--- src/rtl/mem_request_unit.sv ---
// Memory request sequencer: issues instruction/data requests, holds a data request until dhit, pulses pc_en on retire.
// Optional stall watchdog enabled by defining MEM_REQ_WATCHDOG_EN (adds the timeout output).
module mem_request_unit #(
    parameter int unsigned CNT_W          = 32,
    parameter int unsigned TIMEOUT_CYCLES = 1024
) (
    input  logic             CLK,
    input  logic             RST,
    input  logic             cu_iREN,
    input  logic             cu_dREN,
    input  logic             cu_dWEN,
    input  logic             cu_halt,
    input  logic             ihit,
    input  logic             dhit,
    output logic             imemREN,
    output logic             dmemREN,
    output logic             dmemWEN,
    output logic             pc_en,
    output logic             halted,
    output logic [CNT_W-1:0] stall_cnt
`ifdef MEM_REQ_WATCHDOG_EN
    ,
    output logic             timeout
`endif
);

    typedef enum logic [1:0] {
        FETCH  = 2'd0,
        DATA   = 2'd1,
        HALTED = 2'd2
    } state_t;

    if (TIMEOUT_CYCLES < 1 || CNT_W < 1) begin : g_bad_param
        $error("mem_request_unit: CNT_W and TIMEOUT_CYCLES must be >= 1");
    end

    state_t           state_q, state_d;
    logic             dren_q, dren_d;
    logic             dwen_q, dwen_d;
    logic             halted_q, halted_d;
    logic [CNT_W-1:0] stall_q, stall_d;
    logic             imem_c, pc_c, hit_c, miss_c;

`ifdef MEM_REQ_WATCHDOG_EN
    localparam int unsigned WD_W = $clog2(TIMEOUT_CYCLES + 1);
    logic [WD_W-1:0] wd_q, wd_d;
    logic            timeout_q, timeout_d;
`endif

    // State and registered outputs
    always_ff @(posedge CLK or posedge RST) begin
        if (RST) begin
            state_q   <= FETCH;
            dren_q    <= 1'b0;
            dwen_q    <= 1'b0;
            halted_q  <= 1'b0;
            stall_q   <= '0;
`ifdef MEM_REQ_WATCHDOG_EN
            wd_q      <= '0;
            timeout_q <= 1'b0;
`endif
        end else begin
            state_q   <= state_d;
            dren_q    <= dren_d;
            dwen_q    <= dwen_d;
            halted_q  <= halted_d;
            stall_q   <= stall_d;
`ifdef MEM_REQ_WATCHDOG_EN
            wd_q      <= wd_d;
            timeout_q <= timeout_d;
`endif
        end
    end

    // Next-state, request latching and stall accounting
    always_comb begin
        state_d  = state_q;
        dren_d   = dren_q;
        dwen_d   = dwen_q;
        halted_d = halted_q;
        stall_d  = stall_q;
        imem_c   = 1'b0;
        pc_c     = 1'b0;
        hit_c    = 1'b0;
        miss_c   = 1'b0;

        case (state_q)
            FETCH: begin
                imem_c = cu_iREN;
                if (ihit) begin
                    hit_c = 1'b1;
                    if (cu_halt) begin
                        state_d  = HALTED;
                        halted_d = 1'b1;
                    end else if (cu_dREN || cu_dWEN) begin
                        state_d = DATA;
                        dwen_d  = cu_dWEN;
                        dren_d  = cu_dREN & ~cu_dWEN;
                    end else begin
                        pc_c = 1'b1;
                    end
                end else if (cu_iREN) begin
                    miss_c = 1'b1;
                end
            end
            DATA: begin
                if (dhit) begin
                    hit_c   = 1'b1;
                    pc_c    = 1'b1;
                    state_d = FETCH;
                    dren_d  = 1'b0;
                    dwen_d  = 1'b0;
                end else begin
                    miss_c = 1'b1;
                end
            end
            HALTED: begin
                dren_d   = 1'b0;
                dwen_d   = 1'b0;
                halted_d = 1'b1;
            end
            default: begin
                state_d = FETCH;
                dren_d  = 1'b0;
                dwen_d  = 1'b0;
            end
        endcase

        if (miss_c && stall_q != '1) begin
            stall_d = stall_q + CNT_W'(1);
        end

`ifdef MEM_REQ_WATCHDOG_EN
        wd_d      = wd_q;
        timeout_d = timeout_q;
        if (hit_c) begin
            wd_d = '0;
        end else if (miss_c) begin
            wd_d = wd_q + WD_W'(1);
            // Consecutive misses reached the limit: give up and park in HALTED
            if (wd_d == WD_W'(TIMEOUT_CYCLES)) begin
                state_d   = HALTED;
                halted_d  = 1'b1;
                dren_d    = 1'b0;
                dwen_d    = 1'b0;
                timeout_d = 1'b1;
            end
        end
`endif
    end

    // Combinational outputs are forced low while reset is held
    assign imemREN   = imem_c & ~RST;
    assign pc_en     = pc_c & ~RST;
    assign dmemREN   = dren_q;
    assign dmemWEN   = dwen_q;
    assign halted    = halted_q;
    assign stall_cnt = stall_q;
`ifdef MEM_REQ_WATCHDOG_EN
    assign timeout   = timeout_q;
`endif

endmodule

--- config.mk ---
export PLATFORM = asap7
export DESIGN_NAME = mem_request_unit
export DESIGN_NICKNAME = d
export VERILOG_FILES = /design/src/rtl/mem_request_unit.sv
export SDC_FILE = /design/constraint.sdc
export NUM_CORES = 1
export LEC_CHECK = 0
export ABC_CLOCK_PERIOD_IN_PS = 294
export BUFFER_PORTS_ARGS = -buffer_cell BUFx4_ASAP7_75t_R
export CAP_MARGIN = 20
export CELL_PAD_IN_SITES_DETAIL_PLACEMENT = 0
export CELL_PAD_IN_SITES_GLOBAL_PLACEMENT = 2
export CORE_ASPECT_RATIO = 1.25
export CORE_MARGIN = 2
export CORE_UTILIZATION = 37
export CORNER = BC
export DETAILED_ROUTE_END_ITERATION = 16
export PLACE_DENSITY_LB_ADDON = 0.3
export SYNTH_ARGS = -nofsm -noshare
export SYNTH_HDL_FRONTEND = slang
export SYNTH_SLANG_ARGS = --single-unit
--- constraint.sdc ---
# times in ps, capacitances in fF
create_clock -name CLK -period 294 [get_ports CLK]
set_clock_uncertainty 10 [all_clocks]
set_input_delay 58.8 -clock CLK [delete_from_list [all_inputs] [get_ports CLK]]
set_output_delay 58.8 -clock CLK [all_outputs]
set_load 2 [all_outputs]
==> impl_metrics.csv, run 1 <==
group,metric,value,unit
critical_path,critical_path_peak_fanout,8,
grt,grt_pass1_wl,915,um
critical_path,setup.worst_path.end_class,"primary output",
grt,use_m4,1.745,%
finish,nets,299,
synth,synth_top_cell_area_share,46.05,%
synth,avgSynthCellArea,0.1471,sq um
pwr,ir_drop,2963,uV
clock_network,cts.htree.levels,2,
worst_hold_path,hold_path.class,"primary input to async pin",
synth,synthArstFlopShare,100.0,%
die,rows,36,
critical_path,rr_worst_depth,5,
detailed_routing,ant_nets,0,
timing,finalMaxSlewViolations,0,
synth,ys_seq_area_share,46.05,%
timing,worst_slew_pin_slew,69.81,ps
finish,utilization,49.85,%
timing,slew_headroom,78.18,%
critical_path,criticalPathCategory,"register to primary output",
critical_path,worstPathRequired,225,ps
die,die_area,171.4,sq um
detailed_routing,via_count,1985,
synth,netlist_instances,207,
timing,setup_viol,0,
die,initial_core_util,38.95,%
timing,final.period_utilization,86.00,%
grt,overflow,0,
pwr,p_leak,24.87,nW
run_status,status,"finished, final reports clean",
critical_path,cp_top_family,"flip-flops",
clock_network,hold_buffers,0,
die,die_h,14.14,um
detailed_routing,drt-m2-wl,222,um
die,core,78.21,sq um
finish,drive_gt1_share,32.19,%
clock_network,cts_tree,"built",
detailed_routing,viasPerCell,5.453,
synth,ys_ff_latch,37,
critical_path,critPathMaxStageDelay,62,ps
detailed_routing,drtIter0Drc,32,
placement,place_worst_setup_slack,47.35,ps
timing,fin_crit,252.8,ps
critical_path,crit_cells,4,
detailed_routing,wirelength,561,um
clock_network,clockRootBuffer,"BUFx2",
clock_network,cts_buffers,5,
pwr,power_density,10180,nW/um^2
timing,max_freq,3955,MHz
critical_path,critical-path-slowest-cell,"DFFASRHQNx1",
grt,grtUsagem3,8.017,%
critical_path,worstPathCellList,"AND3x1, AO32x1, AND3x1, BUFx4",
finish,final_area,38.99,sq um
synth,syn_area,30.46,sq um
grt,grt_use_total,4.110,%
synth,synth_largest_area_cell,"DFFASRHQNx1",
critical_path,startpoint_type,"register",
placement,numPortBuffers,44,
detailed_routing,m3_length,273,um
clock_network,clk_pin_slew_worst_paths,27,ps
detailed_routing,dr_wl_m4,38,um
grt,grt_pass1_vias,1838,
clock_network,post_cts_resized,0,
clock_network,clk_latency,39,ps
detailed_routing,dr.pass1.iters,3,
finish,diodes,0,
clock_network,postCtsSetupBuffers,0,
detailed_routing,wl_per_cell,1.541,um
grt,busiest_layer,"M2",
finish,area_growth,28.00,%
grt,grt_max_degree,30,
synth,yosys_warnings,1,
timing,hold_viol_final,0,
die,io_pins,45,
clock_network,clock_tree.buffer_depth,2,
synth,synthFlopType,"DFFASRHQNx1",
timing,rsz0062_at_grt,"no",
synth,ys_types,34,
clock_network,clock_sinks,37,
pwr,total_power,0.3970,mW
placement,dpl_cell_area,38.24,sq um
die,die_x,12.12,um
timing,worst_slack,41.16,ps
critical_path,crit_path_frequent_cell,"AND3x1",
critical_path,critPathBufInv,1,
critical_path,critPathArrivalTime,184,ps
timing,finalSetupTns,0,ps
detailed_routing,drc,0,
critical_path,rrSetupSlack,41,ps
run,max_cap_violations,0,
placement,place_congestion,0.5384,
synth,synthTopCellsByArea,"DFFASRHQNx1 46%, XNOR2x1 10%, INVx1 7.0%, AND3x1 3.7%, XNOR2x2 3.7%",
placement,dp_hpwl,456.8,um
grt,grt_util_m2,8.691,%
flip-flops by register name, indices dropped and copies added, names as in the netlist:
register and flops:
stall_cnt 32, dmemREN 1, halted 1, state_q 2
dmemWEN 1
report_power, final:
group / internal (mW) / leakage (nW) / switching (mW)
clock network: 0.0498 / 0.544 / 0.0667
registers: 0.171 / 4.51 / 0.0148
logic: 0.0437 / 19.8 / 0.0510
synthesized netlist by cell type, types with 2 or more instances:
library cell,number
AND3x2,9
BUFx6f,2
XNOR2x2,7
XNOR2x1,18
NAND2x1,2
NOR3x1,3
AND4x2,8
OR3x1,6
AND2x2,6
AO32x1,4
INVx1,49
NOR2x1,11
AOI21x1,7
OR5x1,2
OR4x1,5
DFFASRHQNx1,37
OA21x2,2
AND3x1,13
stage by stage:
step	std cells	hold WS (ps)
finish	364	24.38
global placement	356	31.51
global route	364	23.49
CTS	364	24.39
floorplan	243	29.65
detailed placement	356	31.61
cell type report:
class | count | area [sq um]
clock buffer | 6 | 0.5978
clock inverter | 2 | 0.1458
fill | 447 | 39.22
inverter | 49 | 2.143
multi-input combinational | 115 | 13.69
sequential | 37 | 14.03
tap | 72 | 2.100
tie | 37 | 1.618
timing repair buffer | 46 | 4.666
routing by layer:
metal  vias to the layer above  share of wire [%]
M1                         769                  -
M2                        1102                 40
M3                          81                 49
M4                          33                6.8
M5                           0                4.6
M6                           0                  0
M7                           -                  0
kinds of logic after synthesis:
logic type	synth area share, %
xor+xnor	14.03
flops	46.05
compound gates	6.702
simple gates	24.22
buf+inv	8.856
other cells	0.1436
placed cells by master (no fill, tap or decap), types with 2 or more instances in the layout:
master and count:
INVx3 2, BUFx4 44, NOR2x1 11, OR4x1 5, AND2x2 6, BUFx3 2, TIEHIx1 37, INVx1 49
BUFx2 5, NOR3x1 3, AO32x1 4, OR5x1 2, OA21x2 2, XNOR2x1 18, OR3x1 6, AND4x2 8
AOI21x1 7, AND3x1 13, AND3x2 9, NAND2x1 2, XNOR2x2 7, DFFASRHQNx1 37
path summary, 6_finish.rpt:
check,start,endpoint
setup / recovery,state_q[0],pc_en
hold / removal,RST,dmemWEN
setup reg to reg,stall_cnt[12],stall_cnt[6]
min in group CLK,cu_dWEN,dmemWEN
max in group asynchronous,RST,stall_cnt[12]
hold reg to reg,stall_cnt[23],stall_cnt[23]
Power figures use the tool's default switching activity.
==> inputs of run 2 (changes only) <==
- ABC_CLOCK_PERIOD_IN_PS: 294 -> 225
- CORE_UTILIZATION: 37 -> 34
- SLEW_MARGIN: not set -> 10
- clock period: 294 -> 225 ps (I/O delays scaled with it)
==> impl_metrics.csv, run 2 (synthesis gave the netlist of run 1 again) <==
group,metric,value,unit
die,die_area,181.8,sq um
pwr,internal_power,0.3946,mW
finish,area_growth,41.41,%
finish,largest_reg_flops,32,
grt,grt_use_total,4.560,%
timing,final.period_utilization,103.0,%
timing,finalMaxSlewViolations,0,
clock_network,clockRootBuffer,"BUFx2",
finish,final_common_cell,"INVx1",
grt,overflow,0,
detailed_routing,dr.pass1.iters,2,
pwr,power_density,13210,nW/um^2
critical_path,r2r-start,"state_q[0]",
clock_network,clock_sinks,37,
pwr,ir_drop,4604,uV
timing,setup_viol,1,
detailed_routing,wl_per_cell,1.551,um
finish,nets,339,
critical_path,criticalPathCategory,"register to primary output",
timing,max_freq,4315,MHz
finish,layout_common_cells,"49 x INVx1, 43 x BUFx4, 39 x BUFx3",
critical_path,worstPathRequired,170,ps
detailed_routing,viasPerCell,5.341,
critical_path,startpoint_type,"register",
pwr,p_sw,0.1742,mW
die,die_h,14.58,um
critical_path,regToRegEndpoint,"stall_cnt[12]",
detailed_routing,via_count,2179,
die,io_pins,45,
run_status,status,"finished, violations left",
pwr,p_leak,30.16,nW
die,initial_core_util,35.47,%
detailed_routing,drtIter0Drc,41,
timing,whs,4.186,ps
critical_path,setup.worst_path.end_class,"primary output",
timing,hold_viol_final,0,
placement,dp_hpwl,520.5,um
finish,finalNonFillerCells,408,
timing,worst_slack,-6.730,ps
critical_path,critical-path-slowest-cell,"DFFASRHQNx1",
critical_path,critPathMaxStageDelay,48,ps
grt,grt_pass1_wl,1.054,mm
die,die_x,12.47,um
run_status,violations,"setup timing",
placement,place_inst,397,
timing,rsz0062_at_grt,"yes",
timing,fin_crit,231.7,ps
pwr,swShare,30.63,%
worst_hold_path,hold_path.class,"primary input to async pin",
pwr,pwr-share-clk,31.4,%
critical_path,rrSetupSlack,5,ps
clock_network,cts_tree,"built",
critical_path,cp_top_family,"flip-flops",
critical_path,critPathArrivalTime,177,ps
clock_network,hold_buffers,0,
placement,numPortBuffers,44,
critical_path,critPathBufInv,2,
critical_path,critical_path_peak_fanout,4,
finish,drive_gt1_share,40.66,%
finish,diodes,0,
clock_network,clk_latency,40,ps
timing,worst_slew_pin_slew,56.12,ps
critical_path,rr_worst_depth,7,
clock_network,clock_tree.buffer_depth,2,
placement,place_congestion,0.5394,
pwr,pwr-share-comb,27.8,%
clock_network,cts_buffers,5,
grt,grt_max_degree,26,
grt,grt_pass1_vias,2189,
run,max_cap_violations,0,
clock_network,cts.htree.levels,2,
die,rows,38,
die,core,85.88,sq um
pwr,seq_power_share,40.9,%
detailed_routing,wirelength,633,um
critical_path,worstPathCellList,"BUFx3, AND3x1, AO32x1, AND3x1, BUFx4f",
critical_path,crit_path_frequent_cell,"AND3x1",
clock_network,clk_pin_slew_worst_paths,26,ps
timing,slew_headroom,82.46,%
detailed_routing,drc,0,
detailed_routing,ant_nets,0,
[run 2: changes by cell type in the layout (fill, tap and decap cells not counted)]
cell	delta
INVx3	-2
BUFx2	+1
BUFx4f	+1
AND3x1	-1
BUFx12	+1
AND3x4	+1
BUFx6f	+3
BUFx4	-1
BUFx3	+37
[run 2: worst max path at each step]
stage	startpoint	end	slack, ps	cells after the start
2_1_floorplan	stall_cnt[12]	stall_cnt[4]	2	6
3_3_place_gp	stall_cnt[27]	stall_cnt[4]	7	6
3_5_place_dp	stall_cnt[26]	stall_cnt[4]	6	6
4_1_cts	state_q[0]	pc_en	-7	5
5_1_grt	state_q[0]	pc_en	-16	5
6_report	state_q[0]	pc_en	-7	5
[run 2: metal layers]
layer / up-vias / part of all wire (%) / wire [um] / global-route usage, %
M3: 93 / 55 / 346 / 9.959
M6: 0 / 0 / 0 / 0
M2: 1205 / 33 / 210 / 8.385
M1: 855 / - / - / -
M5: 0 / 2.7 / 17 / 1.270
M4: 26 / 9.5 / 60 / 2.537
M7: - / 0 / 0 / 0
[run 2: worst reg2reg max path: cells and delay by family, from the launching register on]
| family | cells | stage delay (ps) |
|---|---|---|
| buffers and inverters | 2 | 40 |
| DFF | 1 | 48 |
| AOI/OAI and AO/OA | 1 | 29 |
| and+or+nand+nor | 3 | 67 |
| xor gates and xnor gates | 1 | 16 |
[run 2: timing repair]
action	CTS	global route
endpoints found under the hold margin	0	0
setup buffers	1	2
endpoints found under the setup margin	1	21
pin swaps	1	2
gates resized for setup	1	1
gates cloned	0	0
[run 2: layout make-up]
class,instances,area [sq um]
Fill cell,489,42.81
Sequential cell,37,14.03
Multi-Input combinational cell,115,13.81
Timing Repair Buffer,86,8.354
Tap cell,76,2.216
Inverter,49,2.143
Tie cell,37,1.618
Clock buffer,8,0.9040
[run 2: power by group through the flow]
stage               Combinational, mW  Clock, mW  Sequential (mW)
floorplan                      0.0836          0            0.248
global placement                0.160          0            0.240
detailed placement              0.159          0            0.240
CTS                             0.160      0.181            0.233
global route                    0.167      0.189            0.234
finish                          0.158      0.178            0.233
[run 2: stage by stage]
stage / setup slack [ps] / setup TNS, ps / utilization [%] / total power [mW] / instance area, sq um
after floorplan: 1.623 / 0 / - / 0.3311 / 32.03
after global placement: 6.936 / 0 / 48.64 / 0.3990 / 41.77
after detailed placement: 6.414 / 0 / 48.64 / 0.3987 / 41.77
after CTS: -7.341 / -7.341 / 49.81 / 0.5745 / 42.78
after global routing: -15.89 / -15.89 / 50.15 / 0.5906 / 43.07
final: -6.730 / -6.730 / 50.15 / 0.5688 / 43.07
==> inputs of run 3 (changes only) <==
==> constraint.sdc (replaced) <==
# times in ps, capacitances in fF
create_clock -name CLK -period 225 [get_ports CLK]
set_clock_uncertainty 10 [all_clocks]
set_input_delay 11.25 -clock CLK [delete_from_list [all_inputs] [get_ports CLK]]
set_output_delay 11.25 -clock CLK [all_outputs]
set_load 2 [all_outputs]
==> impl_metrics.csv, run 3 (synthesis gave the netlist of run 1 again) <==
group,metric,value,unit
detailed_routing,viasPerCell,5.319,
timing,max_freq,4516,MHz
grt,grt_pass1_wl,1.036,mm
finish,area_growth,43.13,%
grt,overflow,0,
detailed_routing,drc,0,
finish,largest_reg_flops,32,
timing,setup_viol,0,
finish,drive_gt1_share,42.15,%
die,die_h,14.58,um
finish,nets,352,
detailed_routing,wirelength,646,um
pwr,ir_drop,3479,uV
die,core,85.88,sq um
die,die_x,12.47,um
detailed_routing,via_count,2234,
timing,worst_slew_pin_slew,84.99,ps
run,max_cap_violations,0,
timing,final.period_utilization,98.42,%
critical_path,worstPathRequired,240,ps
placement,numPortBuffers,44,
detailed_routing,drtIter0Drc,34,
timing,finalMaxSlewViolations,0,
clock_network,clock_tree.buffer_depth,2,
clock_network,cts_buffers,5,
timing,fin_crit,221.4,ps
timing,slew_headroom,73.44,%
detailed_routing,dr.pass1.iters,2,
detailed_routing,ant_nets,0,
pwr,power_density,12090,nW/um^2
critical_path,rr_worst_depth,6,
pwr,p_leak,30.35,nW
critical_path,critPathArrivalTime,236,ps
finish,nFillCells,519,
placement,place_congestion,0.5328,
timing,hold_viol_final,0,
finish,layout_common_cells,"49 x INVx1, 44 x BUFx4, 38 x BUFx3",
placement,dp_hpwl,510.5,um
finish,diodes,0,
clock_network,clk_pin_slew_worst_paths,23,ps
critical_path,criticalPathCategory,"register to register",
finish,final_common_cell,"INVx1",
grt,grt_max_degree,36,
critical_path,startpoint_type,"register",
clock_network,clockRootBuffer,"BUFx2",
grt,grt_pass1_vias,2201,
grt,grt_use_total,4.421,%
clock_network,cts_tree,"built",
critical_path,setup.worst_path.end_class,"register",
die,rows,38,
timing,finalSetupTns,0,ps
die,die_area,181.8,sq um
critical_path,critical_path_peak_fanout,5,
placement,place_inst,396,
finish,finalNonFillerCells,420,
worst_hold_path,hold_path.class,"primary input to register",
die,io_pins,45,
die,initial_core_util,35.47,%
clock_network,clk_latency,38,ps
clock_network,clock_sinks,37,
run_status,status,"finished, final reports clean",
clock_network,cts.htree.levels,2,
worst_hold_path,hold_depth,4,
detailed_routing,wl_per_cell,1.538,um
run 3: cell types whose count changed in the layout (fill, tap and decap cells not counted):
| cell | previous run | this run |
|---|---|---|
| OR3x1 | 6 | 7 |
| BUFx8 | 0 | 1 |
| BUFx4f | 1 | 0 |
| AND3x1 | 12 | 13 |
| AND3x4 | 1 | 0 |
| BUFx3 | 39 | 38 |
| BUFx4 | 43 | 44 |
| BUFx2 | 6 | 19 |
| BUFx12 | 2 | 0 |
run 3: final timing paths:
path | from | endpoint | slack, ps
min in group asynchronous | RST | halted | 8
setup / recovery | stall_cnt[13] | stall_cnt[4] | 4
hold reg to reg | halted | halted | 37
max in group asynchronous | RST | stall_cnt[27] | 154
hold / removal | cu_halt | dmemREN | 7
setup reg to reg | stall_cnt[13] | stall_cnt[4] | 4
run 3: area by class of cell:
| class | count | area, sq um | share of cell area [%] |
|---|---|---|---|
| flip-flops and latches | 37 | 14.03 | 32.17 |
| multi-input cells | 116 | 13.78 | 31.61 |
| repair buffers | 98 | 9.200 | 21.10 |
| well taps | 76 | 2.216 | 5.084 |
| inverters | 49 | 2.143 | 4.916 |
| tie cells | 37 | 1.618 | 3.712 |
| clock buffers | 7 | 0.6124 | 1.405 |
run 3: repair_timing:
action,4_1_cts,5_1_grt
setup endpoints to repair,0,20
hold buffers,13,0
gates resized for setup,0,1
endpoints found under the hold margin,7,0
setup buffers,0,2
run 3: metal layers:
metal | global-route usage [%] | wire, um | vias up
M7 | 0 | 0 | -
M6 | 0 | 0 | 0
M5 | 1.136 | 17 | 0
M4 | 2.114 | 57 | 25
M3 | 9.975 | 357 | 92
M2 | 8.138 | 214 | 1238
M1 | - | - | 879
run 3: per-stage QoR:
stage,utilization (%),setup slack [ps],instance area (sq um),hold slack (ps),power (mW)
after global placement,48.54,6.823,41.68,17.49,0.3982
after detailed placement,48.54,5.958,41.68,17.20,0.3985
after CTS,50.36,1.027,43.24,5.223,0.5314
after global routing,50.76,-0.2577,43.59,5.175,0.5469
final,50.76,3.557,43.59,6.590,0.5270
after floorplan,-,1.623,32.03,4.996,0.3311
run 3: critical path, cell delays in order, from the launching register on:
cell	delay, ps
DFFASRHQNx1	47
OR5x2	42
OR4x1	29
OR3x2	34
BUFx6f	18
NAND2x1	11
XNOR2x1	16
run 3: power breakdown:
part | internal [mW] | total, mW | switching [mW]
combinational | 0.0788 | 0.162 | 0.0829
sequential | 0.223 | 0.233 | 0.00949
clock | 0.0556 | 0.133 | 0.0769
total | 0.358 | 0.527 | 0.169
